--- config.mk ---
export PLATFORM = asap7
export DESIGN_NAME = coverfloat_vector_loader
export DESIGN_NICKNAME = d
export VERILOG_FILES = /design/src/rtl/coverfloat_vector_loader.sv
export SDC_FILE = /design/constraint.sdc
export NUM_CORES = 2
export LEC_CHECK = 0
export ABC_AREA = 1
export BUFFER_PORTS_ARGS = -buffer_cell BUFx3_ASAP7_75t_R
export CORE_AREA = 1 1 44.9 32
export CORNER = WC
export CTS_BUF_LIST = BUFx16f_ASAP7_75t_R
export DETAILED_ROUTE_END_ITERATION = 10
export DIE_AREA = 0 0 45.9 33
export PLACE_DENSITY = 0.92
export SETUP_SLACK_MARGIN = 40.0
export SYNTH_ARGS = -nofsm -noshare
export SYNTH_HDL_FRONTEND = slang
export SYNTH_SLANG_ARGS = --single-unit
--- constraint.sdc ---
# times in ps, capacitances in fF
create_clock -name clk -period 860 [get_ports clk]
set_input_delay 129 -clock clk [delete_from_list [all_inputs] [get_ports clk]]
set_output_delay 129 -clock clk [all_outputs]
set_load 5 [all_outputs]
--- src/rtl/coverfloat_vector_loader.sv ---
// Deserializes 20-word frames into coverfloat transaction fields and presents
// each completed transaction to the coverage sampler over a valid/ready handshake.
module coverfloat_vector_loader #(
  parameter int unsigned CNT_W = 16
) (
  input  logic               clk,
  input  logic               rst_n,
  input  logic               in_valid,
  output logic               in_ready,
  input  logic [31:0]        in_data,
  input  logic               in_last,
  output logic               out_valid,
  input  logic               out_ready,
  output logic [31:0]        op,
  output logic [31:0]        rm,
  output logic [127:0]       a,
  output logic [127:0]       b,
  output logic [127:0]       c,
  output logic [7:0]         aFmt,
  output logic [7:0]         bFmt,
  output logic [7:0]         cFmt,
  output logic [7:0]         resultFmt,
  output logic [127:0]       result,
  output logic [31:0]        exceptionBits,
  output logic [CNT_W-1:0]   txn_count,
  output logic [CNT_W-1:0]   frame_err_count
);

  localparam int unsigned WORD_W      = 32;
  localparam int unsigned WIDE_W      = 128;
  localparam int unsigned FMT_W       = 8;
  localparam int unsigned FRAME_WORDS = 20;
  localparam int unsigned IDX_W       = 5;
  localparam logic [IDX_W-1:0] LAST_IDX = IDX_W'(FRAME_WORDS - 1);

  typedef enum logic [0:0] {
    ASSEMBLE = 1'b0,
    PENDING  = 1'b1
  } state_e;

  state_e             state_q, state_d;
  logic [IDX_W-1:0]   widx_q, widx_d;
  logic [WORD_W-1:0]  asm_q [FRAME_WORDS];

  logic               out_valid_q, out_valid_d;
  logic [CNT_W-1:0]   txn_count_q, txn_count_d;
  logic [CNT_W-1:0]   frame_err_q, frame_err_d;

  logic [WORD_W-1:0]  op_q, rm_q, exc_q;
  logic [WIDE_W-1:0]  a_q, b_q, c_q, result_q;
  logic [FMT_W-1:0]   afmt_q, bfmt_q, cfmt_q, rfmt_q;

  logic               accept_c;
  logic               load_c;
  logic               consume_c;
  logic               frame_err_c;

  assign in_ready  = (state_q == ASSEMBLE);
  assign accept_c  = in_valid && in_ready;
  assign consume_c = out_valid_q && out_ready;
  assign load_c    = (state_q == PENDING) && (!out_valid_q || out_ready);

  // Frame sequencing, handshake bookkeeping and saturating counters
  always_comb begin
    state_d     = state_q;
    widx_d      = widx_q;
    frame_err_c = 1'b0;
    out_valid_d = out_valid_q;
    txn_count_d = txn_count_q;
    frame_err_d = frame_err_q;

    case (state_q)
      ASSEMBLE: begin
        if (accept_c) begin
          if (widx_q == LAST_IDX) begin
            widx_d = '0;
            if (in_last) begin
              state_d = PENDING;
            end else begin
              frame_err_c = 1'b1;
            end
          end else if (in_last) begin
            widx_d      = '0;
            frame_err_c = 1'b1;
          end else begin
            widx_d = widx_q + IDX_W'(1);
          end
        end
      end
      PENDING: begin
        if (load_c) begin
          state_d = ASSEMBLE;
        end
      end
      default: begin
        state_d = ASSEMBLE;
        widx_d  = '0;
      end
    endcase

    // A reload on the consuming edge keeps out_valid asserted
    if (load_c) begin
      out_valid_d = 1'b1;
    end else if (consume_c) begin
      out_valid_d = 1'b0;
    end

    if (consume_c && (txn_count_q != {CNT_W{1'b1}})) begin
      txn_count_d = txn_count_q + CNT_W'(1);
    end
    if (frame_err_c && (frame_err_q != {CNT_W{1'b1}})) begin
      frame_err_d = frame_err_q + CNT_W'(1);
    end
  end

  // Control state
  always_ff @(posedge clk) begin
    if (!rst_n) begin
      state_q     <= ASSEMBLE;
      widx_q      <= '0;
      out_valid_q <= 1'b0;
      txn_count_q <= '0;
      frame_err_q <= '0;
    end else begin
      state_q     <= state_d;
      widx_q      <= widx_d;
      out_valid_q <= out_valid_d;
      txn_count_q <= txn_count_d;
      frame_err_q <= frame_err_d;
    end
  end

  // Assembly buffer, one slot per frame word
  always_ff @(posedge clk) begin
    if (!rst_n) begin
      for (int i = 0; i < int'(FRAME_WORDS); i++) begin
        asm_q[i] <= '0;
      end
    end else if (accept_c) begin
      asm_q[widx_q] <= in_data;
    end
  end

  // Output transaction registers; 128-bit fields arrive least-significant word first
  always_ff @(posedge clk) begin
    if (!rst_n) begin
      op_q     <= '0;
      rm_q     <= '0;
      a_q      <= '0;
      b_q      <= '0;
      c_q      <= '0;
      afmt_q   <= '0;
      bfmt_q   <= '0;
      cfmt_q   <= '0;
      rfmt_q   <= '0;
      result_q <= '0;
      exc_q    <= '0;
    end else if (load_c) begin
      op_q     <= asm_q[0];
      rm_q     <= asm_q[1];
      a_q      <= {asm_q[5],  asm_q[4],  asm_q[3],  asm_q[2]};
      b_q      <= {asm_q[9],  asm_q[8],  asm_q[7],  asm_q[6]};
      c_q      <= {asm_q[13], asm_q[12], asm_q[11], asm_q[10]};
      afmt_q   <= asm_q[14][7:0];
      bfmt_q   <= asm_q[14][15:8];
      cfmt_q   <= asm_q[14][23:16];
      rfmt_q   <= asm_q[14][31:24];
      result_q <= {asm_q[18], asm_q[17], asm_q[16], asm_q[15]};
      exc_q    <= asm_q[19];
    end
  end

  assign out_valid       = out_valid_q;
  assign op              = op_q;
  assign rm              = rm_q;
  assign a               = a_q;
  assign b               = b_q;
  assign c               = c_q;
  assign aFmt            = afmt_q;
  assign bFmt            = bfmt_q;
  assign cFmt            = cfmt_q;
  assign resultFmt       = rfmt_q;
  assign result          = result_q;
  assign exceptionBits   = exc_q;
  assign txn_count       = txn_count_q;
  assign frame_err_count = frame_err_q;

endmodule

==> flow_summary.ini <==
[logic_synthesis]
syn-mean-instance-area_sq_um = 0.131
synth_sequential_area_ratio_pct = 49.5
synth.largest_area_cell = DFFHQNx1_ASAP7_75t_R
netlist.area_leader.share_pct = 49.5
asyncSetResetFlopFracSynth_pct = 0
synth.top_cells.by_count = INVx1_ASAP7_75t_R (1,367), DFFHQNx1_ASAP7_75t_R (1,319), BUFx2_ASAP7_75t_R (926)
syn-instance-count = 5924
synth.yosys.warnings = 1
synth.lib_cells_used.distinct = 28
ys_ff_latch = 1319
syn-cell-area_sq_um = 777
synth_top_flop_cell = DFFHQNx1_ASAP7_75t_R
syn-num-nets = 5961
synthMostInstantiatedCell = INVx1_ASAP7_75t_R
ys_top_cells_by_area = DFFHQNx1_ASAP7_75t_R (49%), OAI22x1_ASAP7_75t_R (12%), OA211x2_ASAP7_75t_R (9.6%)

[sta]
final.min_clock_period_ps = 726
tightestPinTransition_ps = 355
timing.fmax_ghz = 1.38
fin_crit_sh_pct = 84.4
setup_tns_ps = 0
finalMaxSlewViolations = 108
setup_viol = 0
maxSlewHeadroom_pct = -11.1
timing.final.hold_violations = 0
grt_setup_unrepaired = no
timing.clock.skew_ps = 13.1

[routing]
total_length_of_routed_wires_um = 18000
drt-pass1-iter-count = 4
drt-wirelength-per-cell_um = 2.95
first_iter_violations = 1673
via_count = 48600
drc = 0
drt.antenna.violating_nets = 0
routed_via_density = 7.97

[status]
violations = max-slew violations
run_status = finished with violations

[grt]
globalRoutem3Util_pct = 29.1
m4_usage_pct = 3.73
grt-busiest-layer = M2
globalRouteOverflowTotal = 0
via_count_of_the_first_global_routing_pass = 43500
grt_pass1_wl_um = 25900
groute.usage.overall_pct = 13.8
maximum_number_of_pins_on_one_net_before_global_route_repair = 141
gr-usage-m2_pct = 30.4

[floorplanning]
total_die_area_sq_um = 1510
die_width_um = 45.9
core.rowCount = 114
floorplan.io_pins = 711
start_util_pct = 57.6
dieHeight_um = 33
fp.coreArea_sq_um = 1350

[clock_network]
postCtsHoldBufs = 0
clk-insertion-delay-late_ps = 128
cts_setup_buffers = 0
post_cts_resized = 0
clk_pin_slew_ps = 25
clk_path_buf_depth = 3
sinks_on_clock_net = 1319
numCtsBuffers = 66
h_tree_depth = 3
cts_tree = done
cts.root.buffer_cell = BUFx16f_ASAP7_75t_R

[setup_path]
timing.critical_path.required_ps = 968
critical_path_arrival_ps = 834
startpoint_of_the_most_critical_register_to_register_path = state_q
worst_setup_path_start_kind = flip-flop
worstPathMaxFanout = 22
setup.reg_to_reg.worst_slack_ps = 134
critPathCapture = asm_q[6][29]
rr_endpoint = asm_q[6][29]
setup.worst_path.start = state_q
number_of_cells_traversed_by_the_worst_register_to_register_path = 7
cp-end-kind = flip-flop
timing.setup.critical_path_class = reg -> reg

[finish]
post-route-util_pct = 59.8
layout.cells.non_filler = 6096
area.growth.synth_to_final_pct = 3.86
share_of_final_layout_standard_cells_stronger_than_drive_strength_1_pct = 29.2
fin_area_sq_um = 807
finalNetCount = 5796
number_of_antenna_diodes = 0

[flow_run]
max_cap_violations = 0

[placement]
port-buffer-count = 710
place.detailed.instances = 5977
dpl_cell_area_sq_um = 778
placer_congestion_estimate = 0.594
place.detailed.hpwl_um = 12400

[pwr]
power.density_nw_per_um2 = 3140
vdd_ir_drop_max_mv = 1.57
p_leak_nw = 12400

[min_path]
worst_hold_path_type = in -> reg
==> state kept, by name, summed over array words and instances, names as in the netlist, 5 cells and up <==
signal           count
bFmt                 8
txn_count           16
resultFmt            8
widx_q               5
a                  128
exceptionBits       32
asm_q              640
frame_err_count     16
c                  128
rm                  32
b                  128
result             128
aFmt                 8
op                  32
cFmt                 8
==> metrics by stage <==
step                      hold slack (ps)  worst slack (ps)  total power (W)
after floorplan                      75.5               378          0.00156
after global placement               77.5              99.7          0.00158
after detailed placement             77.3              93.4          0.00158
after CTS                            32.6               131          0.00253
after global routing                 32.9               109          0.00257
final                                44.3               134          0.00253
==> worst min path at each step <==
stage                         endpoint  slack [ps]          from  cells past startpoint
final                      asm_q[9][2]          44    in_data[2]                      3
after floorplan           asm_q[11][0]          76  asm_q[11][0]                      1
after global placement    asm_q[12][1]          77  asm_q[12][1]                      1
after CTS                  asm_q[8][2]          33    in_data[2]                      3
after global routing       asm_q[0][2]          33    in_data[2]                      3
after detailed placement  asm_q[11][8]          77  asm_q[11][8]                      1
==> metal layers <==
metal | up-vias | routed length, um
M7 | - | 0
M6 | 0 | 10
M5 | 10 | 935
M4 | 838 | 2280
M3 | 4105 | 8990
M2 | 25900 | 5780
M1 | 17700 | -
==> layout by cell type, fill, tap and decap left out, types with 12 or more instances in the layout <==
| master | instances |
|---|---|
| OAI21x1_ASAP7_75t_R | 25 |
| AND2x2_ASAP7_75t_R | 16 |
| DFFHQNx1_ASAP7_75t_R | 1319 |
| INVx1_ASAP7_75t_R | 1339 |
| BUFx3_ASAP7_75t_R | 729 |
| BUFx6f_ASAP7_75t_R | 14 |
| BUFx2_ASAP7_75t_R | 71 |
| INVx2_ASAP7_75t_R | 54 |
| NAND2x2_ASAP7_75t_R | 37 |
| NAND2x1_ASAP7_75t_R | 680 |
| OAI22x1_ASAP7_75t_R | 640 |
| AOI21x1_ASAP7_75t_R | 18 |
| AO21x1_ASAP7_75t_R | 13 |
| OA211x2_ASAP7_75t_R | 641 |
| BUFx16f_ASAP7_75t_R | 75 |
| AND3x1_ASAP7_75t_R | 19 |
| NAND3x1_ASAP7_75t_R | 12 |
| NOR2x1_ASAP7_75t_R | 40 |
==> power by group <==
group          total [W]  leakage, nW  internal, W  switching, W
logic          0.0000876         8460    0.0000130     0.0000661
clock network   0.000998          596     0.000491      0.000506
registers        0.00145         3310      0.00144    0.00000419
==> worst max-delay path, cell delays in order (launching register included) <==
cell,delay (ps)
DFFHQNx1_ASAP7_75t_R,110
NAND2x2_ASAP7_75t_R,43
NOR2x2_ASAP7_75t_R,33
AND3x1_ASAP7_75t_R,121
NAND2x2_ASAP7_75t_R,111
NAND2x2_ASAP7_75t_R,143
BUFx2_ASAP7_75t_R,101
OAI22x1_ASAP7_75t_R,30
==> layout make-up <==
type                    instances  area (sq um)
clock buffers                  75          24.1
repair buffers                825          72.4
well taps                     286          8.34
inverters                    1371          60.5
fillers                      5482           542
flip-flops and latches       1319           385
multi-input cells            2176           252
clock inverters                44          5.12
==> cells by family after synthesis <==
kind of cell / Yosys count / share of synthesized area (%)
DFF: 1319 / 49.5
and+or+nand+nor: 817 / 9.65
xor gates and xnor gates: 10 / 0.206
AOI/OAI and AO/OA: 1349 / 22.6
buffers and inverters: 2429 / 18.1
Note: power is estimated with default switching activity, not from simulation.
